### src/rtl/thermo_bar_driver_pkg.sv
// Shared definitions for the LED bar-graph driver: display-mode encodings
// and the width of the displayed-level bus.
package thermo_bar_driver_pkg;

    localparam logic MODE_BAR = 1'b0;  // thermometer fill
    localparam logic MODE_DOT = 1'b1;  // single lit LED

    // Width needed to hold a level in 0..n_leds inclusive.
    function automatic int lvl_width(input int n_leds);
        return $clog2(n_leds + 1);
    endfunction

endpackage

### src/rtl/thermo_decode.sv
// Combinational level-to-LED decoder. Bar mode lights every LED below the
// level; dot mode lights only the LED at position level-1. Level 0 is dark.
module thermo_decode
    import thermo_bar_driver_pkg::*;
#(
    parameter int N_LEDS = 10,
    parameter int LVL_W  = lvl_width(N_LEDS)
) (
    input  logic [LVL_W-1:0]  level,
    input  logic              mode,
    output logic [N_LEDS-1:0] leds
);

    // Per-LED compare against the level; pure combinational decode.
    always_comb begin
        // NOTE: default every combinational output first so no path leaves it unassigned (avoids latches).
        leds = '0;
        for (int i = 0; i < N_LEDS; i++) begin
            if (mode == MODE_DOT) leds[i] = (int'(level) == i + 1);
            else                  leds[i] = (i < int'(level));
        end
    end

endmodule

### src/rtl/thermo_bar_driver.sv
// LED bar-graph driver. Latches a saturated target level on value_valid and
// ramps the displayed level toward it by one LED per prescaled step tick.
// The LED pattern is registered one clock after level/mode.
// Optional feature: define PEAK_HOLD_EN to add a held, slowly decaying
// peak-indicator LED on top of the bar or dot.
module thermo_bar_driver
    import thermo_bar_driver_pkg::*;
#(
    parameter int  N_LEDS          = 10,
    parameter int  VAL_W           = 4,
    parameter int  STEP_DIV        = 5000000,
    parameter int  PEAK_HOLD_STEPS = 20,
    localparam int LVL_W           = lvl_width(N_LEDS)
) (
    input  logic              clk,
    input  logic              rst_n,
    input  logic [VAL_W-1:0]  value,
    input  logic              value_valid,
    input  logic              mode,
    output logic [N_LEDS-1:0] leds,
    output logic [LVL_W-1:0]  level,
    output logic              busy
);

    localparam int              PW       = $clog2(STEP_DIV);
    localparam logic [PW-1:0]   DIV_LAST = PW'(STEP_DIV - 1);
    localparam logic [LVL_W-1:0] LVL_MAX = LVL_W'(N_LEDS);

    // Reject configurations the ramp and prescaler cannot support.
    if (N_LEDS < 2 || STEP_DIV < 2 || PEAK_HOLD_STEPS < 1) begin : g_bad_params
        $error("thermo_bar_driver: N_LEDS and STEP_DIV must be >= 2, PEAK_HOLD_STEPS >= 1");
    end

    logic [PW-1:0]     cnt_q, cnt_d;
    logic              step_tick;
    logic [LVL_W-1:0]  target_q, target_d;
    logic [LVL_W-1:0]  level_q, level_d;
    logic [N_LEDS-1:0] leds_q, leds_d;
    logic [N_LEDS-1:0] level_vec;

    assign step_tick = (cnt_q == DIV_LAST);

    // Free-running prescaler, wraps after the tick cycle.
    always_comb begin
        cnt_d = step_tick ? '0 : cnt_q + 1'b1;
    end

    // Target capture with saturation to the bar length.
    always_comb begin
        target_d = target_q;
        if (value_valid) begin
            if (int'(value) > N_LEDS) target_d = LVL_MAX;
            else                      target_d = LVL_W'(value);
        end
    end

    // One-LED-per-tick ramp toward the target held before this edge.
    always_comb begin
        level_d = level_q;
        if (step_tick) begin
            if (level_q < target_q)      level_d = level_q + 1'b1;
            else if (level_q > target_q) level_d = level_q - 1'b1;
        end
    end

    thermo_decode #(.N_LEDS(N_LEDS), .LVL_W(LVL_W)) u_level_decode (
        .level (level_q),
        .mode  (mode),
        .leds  (level_vec)
    );

`ifdef PEAK_HOLD_EN
    localparam int                HOLD_W    = $clog2(PEAK_HOLD_STEPS + 1);
    localparam logic [HOLD_W-1:0] HOLD_LOAD = HOLD_W'(PEAK_HOLD_STEPS);

    logic [LVL_W-1:0]  peak_q, peak_d;
    logic [HOLD_W-1:0] hold_q, hold_d;
    logic [N_LEDS-1:0] peak_vec;

    // Peak tracking: capture new maxima, hold, then decay toward the level.
    always_comb begin
        peak_d = peak_q;
        hold_d = hold_q;
        if (level_q > peak_q) begin
            peak_d = level_q;
            hold_d = HOLD_LOAD;
        end else if (step_tick) begin
            if (hold_q != '0)         hold_d = hold_q - 1'b1;
            else if (peak_q > level_q) peak_d = peak_q - 1'b1;
        end
    end

    // The peak indicator is always a single LED, whatever the display mode.
    thermo_decode #(.N_LEDS(N_LEDS), .LVL_W(LVL_W)) u_peak_decode (
        .level (peak_q),
        .mode  (MODE_DOT),
        .leds  (peak_vec)
    );

    // Peak state registers.
    always_ff @(posedge clk or negedge rst_n) begin
        if (!rst_n) begin
            peak_q <= '0;
            hold_q <= '0;
        end else begin
            peak_q <= peak_d;
            hold_q <= hold_d;
        end
    end

    // LED pattern: level decode with the peak LED overlaid.
    always_comb begin
        leds_d = level_vec | peak_vec;
    end
`else
    // LED pattern: level decode only.
    always_comb begin
        leds_d = level_vec;
    end
`endif

    // Prescaler, target, level and registered LED outputs.
    always_ff @(posedge clk or negedge rst_n) begin
        if (!rst_n) begin
            cnt_q    <= '0;
            target_q <= '0;
            level_q  <= '0;
            leds_q   <= '0;
        end else begin
            // NOTE: state is updated with non-blocking assignments so every flop samples pre-edge values.
            cnt_q    <= cnt_d;
            target_q <= target_d;
            level_q  <= level_d;
            leds_q   <= leds_d;
        end
    end

    assign leds  = leds_q;
    assign level = level_q;
    assign busy  = (level_q != target_q);

endmodule

### config.mk
export PLATFORM = asap7
export DESIGN_NAME = thermo_bar_driver
export DESIGN_NICKNAME = d
export VERILOG_FILES = /design/src/rtl/thermo_bar_driver_pkg.sv /design/src/rtl/thermo_decode.sv /design/src/rtl/thermo_bar_driver.sv
export SDC_FILE = /design/constraint.sdc
export NUM_CORES = 1
export LEC_CHECK = 0
export ABC_CLOCK_PERIOD_IN_PS = 465
export BUFFER_PORTS_ARGS = -buffer_cell BUFx2_ASAP7_75t_R
export CAP_MARGIN = 20
export CELL_PAD_IN_SITES_DETAIL_PLACEMENT = 1
export CELL_PAD_IN_SITES_GLOBAL_PLACEMENT = 1
export CORE_ASPECT_RATIO = 2
export CORE_MARGIN = 2
export CORE_UTILIZATION = 52
export CORNER = TC
export CTS_CLUSTER_DIAMETER = 40
export CTS_CLUSTER_SIZE = 40
export DETAILED_ROUTE_END_ITERATION = 8
export GPL_ROUTABILITY_DRIVEN = 1
export PLACE_DENSITY_LB_ADDON = 0.1
export SLEW_MARGIN = 20
export SYNTH_ARGS = -nofsm -noshare
export SYNTH_HDL_FRONTEND = slang
export SYNTH_SLANG_ARGS = --single-unit
export TNS_END_PERCENT = 100
### constraint.sdc
# times in ps, capacitances in fF
create_clock -name clk -period 465 [get_ports clk]
set_input_delay 93 -clock clk [delete_from_list [all_inputs] [get_ports clk]]
set_output_delay 93 -clock clk [all_outputs]
set_load 10 [all_outputs]
==> flow_metrics.py, run 1 <==
metrics = {
    "floorplan": {
        "coreArea_um2": 58.9,
        "die_w_um": 9.55,
        "io_pins": 23,
        "rows": 40,
        "die_area_um2": 144,
        "die_h_um": 15.1,
        "start_util": 0.544,
    },
    "place": {
        "gp_congestion": 0.530,
        "placed_cells": 344,
        "hpwl_um": 478,
        "place.port_buffers": 22,
    },
    "logic_synthesis": {
        "synth_seq_cells": 41,
        "syn_inst": 207,
        "synth.yosys.seq_area_share": 0.485,
        "synth_warnings": 1,
        "synth_area_per_cell_um2": 0.155,
        "synth_area_um2": 32.0,
        "synth_cell_types": 30,
    },
    "final_layout": {
        "fill_cells": 446,
        "final_cell_mix": "41 x DFFASRHQNx1, 41 x TIEHIx1, 27 x INVx1",
        "antennaDiodeCount": 0,
        "drive_above_1_share": 0.287,
        "fin_nets": 279,
        "area_growth_pct": 19.1,
        "multiInputGateArea_um2": 14.7,
        "regArea_um2": 15.5,
        "stdcell_count": 352,
    },
    "drt": {
        "vias_per_cell": 5.79,
        "dr.pass1.iters": 3,
        "routed_wirelength_um": 606,
        "wirelength_m2_um": 181,
        "postRouteAntennaNets": 0,
        "wl_per_cell_um": 1.72,
        "highest_layer": "M5",
        "dr_wl_m3_um": 366,
        "drcViolationCount": 0,
        "drt-initial-drc-count": 64,
        "wl_m4_um": 40,
        "dr_total_vias": 2037,
    },
    "cts": {
        "clk_latency_ps": 57,
        "cts_buffers": 5,
        "clk_path_buf_depth": 2,
        "cts_tree": "done",
        "holdBufCountCts": 0,
        "cts-root-buf": "BUFx4",
        "path_clk_slew_ps": 25,
        "ctsResizeCount": 0,
        "cts_sinks": 41,
        "cts_setup_buffers": 0,
        "ctsHtreeMaxLevel": 2,
    },
    "worst_hold_path": {
        "min_from": "mode",
        "min-delay-path-class": "primary input to flop",
    },
    "timing": {
        "finalCritPeriodShare": 0.856,
        "final_hold_viol_count": 0,
        "fmax_mhz": 2510,
        "maxSlewViolCount": 0,
        "setup_viol": 0,
        "tns_ps": 0,
        "finClkSkew_ps": 3.27,
        "fin_hold_ws_ps": 53.5,
        "max_slew_margin": 0.448,
        "tightestPinTransition_ps": 177,
        "min_period_ps": 398,
        "rsz0062_at_grt": "false",
    },
    "pwr": {
        "p_leak_nw": 27.8,
        "ir_worst_vdd_v": 0.00376,
        "power.density_mw_per_mm2": 3730,
    },
    "worst_setup_path": {
        "worstPathMaxFanout": 13,
        "timing_worst_setup_path_type": "flop to output port",
        "cp-start-kind": "flop",
        "crit_arrival_ps": 305,
        "worst_setup_path_startpoint": "level[3]$_DFFE_PN0P_",
        "slowest_delay_ps": 105,
        "end_kind": "output port",
        "cp.required_ps": 372,
        "slowest_stage": "DFFASRHQNx1",
        "path_cells": "XNOR2x2 -> AND4x1 -> INVx1 -> BUFx2",
        "reg2reg_from": "cnt_q[0]$_DFF_PN0_",
    },
    "global_routing": {
        "overflow": 0,
        "grt_pass1_vias": 2045,
        "grt_pass1_wl_um": 985,
        "grt_util_all_layers": 0.0537,
        "grt_max_degree": 42,
    },
    "status": {
        "status": "completed",
    },
    "run": {
        "maxCapViolCount": 0,
    },
}
[flip-flops by register name, indices dropped and copies added (netlist names)]
signal    count
target_q      4
cnt_q        23
leds         10
level         4
[stage by stage]
| stage | instance area (um^2) | setup slack (ps) | power, W | utilization |
|---|---|---|---|---|
| final | 38.2 | 67.2 | 0.000142 | 0.648 |
| after global routing | 38.2 | 54.5 | 0.000147 | 0.648 |
| after CTS | 38.2 | 66.0 | 0.000143 | 0.648 |
| after detailed placement | 37.3 | 121 | 0.0000789 | 0.633 |
| after global placement | 37.3 | 125 | 0.0000786 | 0.633 |
| after floorplan | 33.8 | 146 | 0.0000745 | - |
[path summary, 6_finish.rpt]
kind / endpoint / slack (ps) / depth (start not counted)
min: leds[2]$_DFF_PN0_ / 53 / 2
min reg2reg: cnt_q[0]$_DFF_PN0_ / 64 / 0
min in group asynchronous: cnt_q[3]$_DFF_PN0_ / 63 / 1
max in group asynchronous: cnt_q[13]$_DFF_PN0_ / 363 / 1
max reg2reg: cnt_q[17]$_DFF_PN0_ / 117 / 5
max: busy / 67 / 4
[critical path: cells and delay by family, from the launching register on]
kind	cells	cell delay (ps)
xor gates and xnor gates	1	43
and+or+nand+nor	1	44
DFF	1	105
buffers and inverters	2	52
[Yosys cell counts]
master / instances / area [um^2]
BUFx6f: 1 / 0.146
AO21x1: 11 / 0.962
OA211x2: 3 / 0.350
AOI21x1: 6 / 0.700
NOR2x1: 4 / 0.350
TIEHIx1: 1 / 0.0437
AND5x1: 1 / 0.117
AND2x2: 6 / 0.525
OR3x1: 13 / 1.14
AND4x1: 1 / 0.102
AO22x1: 1 / 0.131
AND3x1: 12 / 1.05
AOI211x1: 2 / 0.350
OR5x1: 3 / 0.350
XOR2x2: 11 / 1.76
OAI21x1: 6 / 0.700
AO221x1: 1 / 0.146
AO211x2: 2 / 0.467
DFFASRHQNx1: 41 / 15.5
AO31x2: 1 / 0.233
OR4x1: 10 / 1.02
AO32x1: 1 / 0.117
OR2x2: 5 / 0.437
OA31x2: 1 / 0.219
NAND2x1: 13 / 1.14
BUFx3: 1 / 0.0875
XNOR2x2: 10 / 1.60
OA21x2: 7 / 0.714
INVx1: 27 / 1.18
BUFx2: 5 / 0.365
[cell type report]
type,count,share of cell area
Clock buffer,6,0.0187
Tie cell,41,0.0470
Inverter,27,0.0309
Timing Repair Buffer,24,0.0466
Tap cell,80,0.0611
Sequential cell,41,0.407
Clock inverter,2,0.00382
Multi-Input combinational cell,131,0.385
[report_power, final]
group          internal, W  leakage [nW]  switching [W]
combinational   0.00000460          20.6     0.00000949
sequential       0.0000617          6.09     0.00000115
clock            0.0000302          1.06      0.0000351
total            0.0000965          27.8      0.0000457
[cells by family after synthesis]
group,after synthesis,synth area share
compound gates,42,0.159
flops,41,0.485
buf+inv,34,0.0555
xor+xnor,21,0.105
simple gates,68,0.194
other cells,1,0.00136
[routing by layer]
layer	vias to the layer above	global-route usage
M2	1154	0.0874
M6	0	0
M4	17	0.0214
M5	0	0.0202
M7	-	0
M1	787	-
M3	79	0.128
(Power assumes the default switching activity.)
==> run 2: changes to the inputs <==
- SYNTH_HIERARCHICAL: default -> 1
- SYNTH_MINIMUM_KEEP_SIZE: default -> 0
==> run 2 against run 1 <==
Effect of this change:
- final cell count fell by 4.8%
- highest routed layer unchanged
- clock-buffer cell count did not move
- combinational power decreased by 7%
- worst hold slack got worse by 4.4 ps
- largest cell class unchanged
- sequential share of layout area up 2.4 points
- critical endpoint is now cnt_q[22]$_DFF_PN0_
- die area is 3.1% lower
==> flow_metrics.py, run 2 <==
metrics = {
    "worst_hold_path": {
        "min_from": "value_valid",
        "min-delay-path-class": "primary input to flop",
        "hold-path-cell-count": 2,
    },
    "final_layout": {
        "fin_nets": 266,
        "drive_above_1_share": 0.292,
        "fill_cells": 429,
        "final_cell_mix": "41 x DFFASRHQNx1, 41 x TIEHIx1, 27 x BUFx2",
        "antennaDiodeCount": 0,
        "largest_reg_flops": 23,
        "stdcell_count": 335,
        "regMostFlops": "cnt_q",
        "area_growth_pct": 18.1,
    },
    "timing": {
        "min_period_ps": 378,
        "max_slew_margin": 0.435,
        "fin_hold_ws_ps": 49.1,
        "finClkSkew_ps": 5.44,
        "maxSlewViolCount": 0,
        "tns_ps": 0,
        "rsz0062_at_grt": "false",
        "tightestPinTransition_ps": 181,
        "finalCritPeriodShare": 0.813,
        "setup_viol": 0,
        "fmax_mhz": 2640,
        "final_hold_viol_count": 0,
    },
    "worst_setup_path": {
        "reg2reg_depth": 6,
        "worst_setup_path_startpoint": "cnt_q[0]$_DFF_PN0_",
        "crit_arrival_ps": 417,
        "reg2reg_from": "cnt_q[0]$_DFF_PN0_",
        "slowest_delay_ps": 83,
        "critPathTopFamily": "simple AND/OR/NAND/NOR gates",
        "cp-endpoint": "cnt_q[22]$_DFF_PN0_",
        "end_kind": "flop",
        "worstPathMaxFanout": 7,
        "cp.required_ps": 504,
        "slowest_stage": "DFFASRHQNx1",
        "cp-start-kind": "flop",
        "path_cells": "OR4x1 -> OR5x1 -> OR3x2 -> OR3x1 -> OAI21x1 -> AND3x2",
        "cp_num_cells": 6,
        "worstReg2RegEnd": "cnt_q[22]$_DFF_PN0_",
        "timing_worst_setup_path_type": "flop to flop",
        "crit_buf_inv": 0,
        "r2r_slack_ps": 87,
    },
    "floorplan": {
        "io_pins": 23,
        "coreArea_um2": 56.3,
        "die_h_um": 14.8,
        "start_util": 0.542,
        "rows": 39,
        "die_area_um2": 140,
        "die_w_um": 9.42,
    },
    "pwr": {
        "totalPowerFinal_w": 0.000130,
        "p_leak_nw": 26.3,
        "ir_worst_vdd_v": 0.00233,
        "power.density_mw_per_mm2": 3610,
    },
    "logic_synthesis": {
        "synth_area_per_cell_um2": 0.157,
        "synth_cell_types": 30,
        "synth_warnings": 33,
        "synthTopCellsByCount": "41 x DFFASRHQNx1, 25 x INVx1, 16 x OR3x1",
        "synth.yosys.seq_area_share": 0.509,
        "synth-async-reset-ratio": 1.00,
        "ys.flop_type": "DFFASRHQNx1",
        "synth_area_um2": 30.5,
        "syn_inst": 194,
        "yosysTopAreaCell": "DFFASRHQNx1",
        "synth.area.top_cells": "DFFASRHQNx1 51%, XNOR2x2 4.7%, XOR2x2 4.7%",
        "synth_seq_cells": 41,
        "post-synth-top-count-cell": "DFFASRHQNx1",
        "synth.top_cell.area_share": 0.509,
    },
    "global_routing": {
        "grt_util_all_layers": 0.0501,
        "grt_pass1_wl_um": 905,
        "overflow": 0,
        "grt_pass1_vias": 1877,
        "grt_max_degree": 42,
    },
    "cts": {
        "ctsResizeCount": 0,
        "ctsHtreeMaxLevel": 2,
        "cts_tree": "done",
        "cts-root-buf": "BUFx2",
        "cts_setup_buffers": 0,
        "clk_path_buf_depth": 2,
        "path_clk_slew_ps": 37,
        "clk_latency_ps": 55,
        "holdBufCountCts": 0,
        "cts_buffers": 5,
        "cts_sinks": 41,
    },
    "place": {
        "gp_congestion": 0.543,
        "hpwl_um": 438,
        "place.port_buffers": 22,
        "placed_cells": 328,
    },
    "drt": {
        "dr.pass1.iters": 4,
        "dr_total_vias": 1889,
        "wl_per_cell_um": 1.64,
        "drcViolationCount": 0,
        "routed_wirelength_um": 551,
        "vias_per_cell": 5.64,
        "postRouteAntennaNets": 0,
        "drt-initial-drc-count": 22,
    },
    "run": {
        "maxCapViolCount": 0,
    },
    "status": {
        "status": "completed",
    },
}
==> run 2: cell type report <==
cell class / instances / area (um^2) / share of cell area
Tie cell: 41 / 1.79 / 0.0497
Inverter: 25 / 1.09 / 0.0303
Tap cell: 78 / 2.27 / 0.0631
Clock buffer: 6 / 0.569 / 0.0158
Clock inverter: 1 / 0.0729 / 0.00202
Timing Repair Buffer: 23 / 1.69 / 0.0469
Multi-Input combinational cell: 120 / 13.0 / 0.361
Sequential cell: 41 / 15.5 / 0.431
==> run 2: cells by family after synthesis <==
family | count (synthesis) | share of synthesized area
simple gates | 65 | 0.194
flops | 41 | 0.509
buf+inv | 32 | 0.0626
other cells | 1 | 0.00143
xor+xnor | 18 | 0.0946
compound gates | 35 | 0.127
fa+ha+maj | 2 | 0.0110
==> run 2: worst reg2reg max path, stage delays in order, from the launching register on <==
cell	delay (ps)
DFFASRHQNx1	83
OR4x1	57
OR5x1	74
OR3x2	55
OR3x1	45
OAI21x1	18
AND3x2	30
==> run 2: per-layer routing <==
| layer | vias to the layer above | GRT usage | routed length (um) | part of all wire |
|---|---|---|---|---|
| M1 | 719 | - | - | - |
| M2 | 1069 | 0.0757 | 155 | 0.28 |
| M3 | 80 | 0.118 | 329 | 0.60 |
| M4 | 21 | 0.0276 | 50 | 0.091 |
| M5 | 0 | 0.0190 | 16 | 0.029 |
| M6 | 0 | 0 | 0 | 0 |
| M7 | - | 0 | 0 | 0 |
==> run 2: where the power goes <==
part / internal (W) / switching [W] / leakage (nW) / total (W)
sequential: 0.0000614 / 0.00000125 / 6.09 / 0.0000627
combinational: 0.00000442 / 0.00000870 / 19.5 / 0.0000131
clock: 0.0000208 / 0.0000335 / 0.725 / 0.0000544
total: 0.0000867 / 0.0000435 / 26.3 / 0.000130
==> run 2: how the worst min path moves through the flow <==
stage                                    endpoint  slack [ps]
after floorplan                cnt_q[0]$_DFF_PN0_          57
after detailed placement       cnt_q[0]$_DFF_PN0_          61
after global routing      target_q[0]$_DFFE_PN0P_          44
after global placement         cnt_q[0]$_DFF_PN0_          59
after CTS                 target_q[0]$_DFFE_PN0P_          46
final                     target_q[2]$_DFFE_PN0P_          49
==> run 2: metrics by stage <==
step	setup WS, ps	utilization	cell area, um^2
final	86.7	0.641	36.1
after global routing	76.3	0.641	36.1
after CTS	86.8	0.641	36.1
after detailed placement	94.0	0.629	35.4
after global placement	102	0.629	35.4
after floorplan	97.1	-	32.3
==> run 3: changes to the inputs <==
- ABC_CLOCK_PERIOD_IN_PS: 465 -> 330
- CORE_UTILIZATION: 52 -> 44
- clock period: 465 -> 330 ps (I/O delays scaled with it)
==> run 3 against run 2 <==
Effect of this change:
- cell area up 6.0%
- clock skew decreased by 1.3 ps
- global-route usage is 0.37 points lower
- largest cell class unchanged
- via count is 4.0% higher
- die area up 12%
- worst hold slack got worse by 24 ps
- setup slack got worse by 76 ps
- highest routed layer unchanged
==> flow_metrics.py, run 3 (same netlist as run 2, synthesis figures left out) <==
metrics = {
    "drt": {
        "postRouteAntennaNets": 0,
        "wirelength_m2_um": 168,
        "vias_per_cell": 5.44,
        "wl_m4_um": 38,
        "dr_total_vias": 1964,
        "wl_per_cell_um": 1.57,
        "dr.pass1.iters": 2,
        "drcViolationCount": 0,
        "dr_wl_m3_um": 337,
        "routed_wirelength_um": 567,
        "drt-initial-drc-count": 16,
    },
    "cts": {
        "cts_buffers": 5,
        "cts_tree": "done",
        "clk_path_buf_depth": 2,
        "ctsHtreeMaxLevel": 2,
        "cts-root-buf": "BUFx4",
        "holdBufCountCts": 0,
        "clk_latency_ps": 57,
        "path_clk_slew_ps": 25,
        "cts_sinks": 41,
    },
    "worst_setup_path": {
        "cp-start-kind": "flop",
        "cp.required_ps": 369,
        "crit_arrival_ps": 359,
        "worstPathMaxFanout": 6,
        "end_kind": "flop",
        "timing_worst_setup_path_type": "flop to flop",
    },
    "final_layout": {
        "largest_reg_flops": 23,
        "area_growth_pct": 25.3,
        "fin_nets": 283,
        "drive_above_1_share": 0.356,
        "final_cell_mix": "41 x DFFASRHQNx1, 41 x TIEHIx1, 22 x BUFx2",
        "final_util": 0.565,
        "regMostFlops": "cnt_q",
        "antennaDiodeCount": 0,
    },
    "timing": {
        "fin_hold_ws_ps": 24.6,
        "setup_ws_ps": 10.6,
        "maxSlewViolCount": 0,
        "finClkSkew_ps": 4.13,
        "setup_viol": 0,
        "rsz0062_at_grt": "false",
        "tightestPinTransition_ps": 184,
        "final_hold_viol_count": 0,
        "max_slew_margin": 0.426,
        "finalCritPeriodShare": 0.968,
        "fmax_mhz": 3130,
        "min_period_ps": 319,
    },
    "global_routing": {
        "grt_pass1_vias": 2020,
        "grt_max_degree": 42,
        "grt_util_all_layers": 0.0464,
        "overflow": 0,
        "grt_pass1_wl_um": 925,
    },
    "floorplan": {
        "rows": 43,
        "io_pins": 23,
        "die_area_um2": 156,
        "coreArea_um2": 67.7,
        "start_util": 0.451,
        "die_w_um": 9.89,
        "die_h_um": 15.8,
    },
    "pwr": {
        "ir_worst_vdd_v": 0.00381,
        "p_leak_nw": 30.6,
        "power.density_mw_per_mm2": 5190,
    },
    "place": {
        "hpwl_um": 438,
        "gp_congestion": 0.531,
        "place.port_buffers": 22,
        "dpl_worst_slack_ps": 14.0,
    },
    "run": {
        "maxCapViolCount": 0,
    },
    "worst_hold_path": {
        "min-delay-path-class": "primary input to flop",
    },
    "status": {
        "status": "completed",
    },
}
run 3: changes by cell type in the layout (fill, tap and decap cells not counted), sizes merged:
cell / previous run / this run
BUF: 29 / 47
run 3: layout make-up:
type / instances / area (um^2)
clock buffers: 7 / 0.758
clock inverters: 1 / 0.0729
fillers: 491 / 29.5
inverters: 25 / 1.17
multi-input cells: 120 / 13.2
flip-flops and latches: 41 / 15.5
well taps: 86 / 2.51
tie cells: 41 / 1.79
repair buffers: 40 / 3.25
run 3: worst paths after layout:
path	startpoint	to	slack [ps]	depth (start not counted)
setup / recovery	cnt_q[3]$_DFF_PN0_	cnt_q[22]$_DFF_PN0_	11	6
hold / removal	value_valid	target_q[0]$_DFFE_PN0P_	25	2
setup reg to reg	cnt_q[3]$_DFF_PN0_	cnt_q[22]$_DFF_PN0_	11	6
hold reg to reg	cnt_q[0]$_DFF_PN0_	cnt_q[0]$_DFF_PN0_	70	1
max in group asynchronous	rst_n	target_q[2]$_DFFE_PN0P_	252	1
min in group asynchronous	rst_n	cnt_q[17]$_DFF_PN0_	34	1
run 3: routing by layer:
metal,track usage,share of wire,vias up
M5,0.0186,0.041,0
M7,0,0,-
M1,-,-,754
M2,0.0722,0.30,1126
M4,0.0208,0.067,21
M6,0,0,0
M3,0.112,0.59,63
run 3: critical path, stage by stage (launching register included):
cell         delay, ps
DFFASRHQNx1         66
OR4x1               54
OR5x1               47
OR3x2               45
OR3x1               43
OAI21x1             16
AND3x2              30
run 3: power breakdown:
group / internal [W] / total (W) / switching (W) / leakage [nW]
logic: 0.00000755 / 0.0000206 / 0.0000130 / 23.6
registers: 0.0000870 / 0.0000884 / 0.00000148 / 6.09
clock network: 0.0000418 / 0.0000896 / 0.0000478 / 0.981
total: 0.000136 / 0.000199 / 0.0000623 / 30.6
run 3: what timing repair did:
item                       in CTS  in global routing
setup endpoints to repair       1                  2
setup buffers                   5                  1
gates resized for setup         1                  5
run 3: per-stage QoR:
step	std cells	TNS, ps	total power (W)	area [um^2]
after detailed placement	347	0	0.000110	36.7
after global placement	347	0	0.000110	36.7
after CTS	360	0	0.000199	38.0
after global routing	361	0	0.000206	38.2
final	361	0	0.000199	38.2
after floorplan	234	-11.0	0.000104	32.3
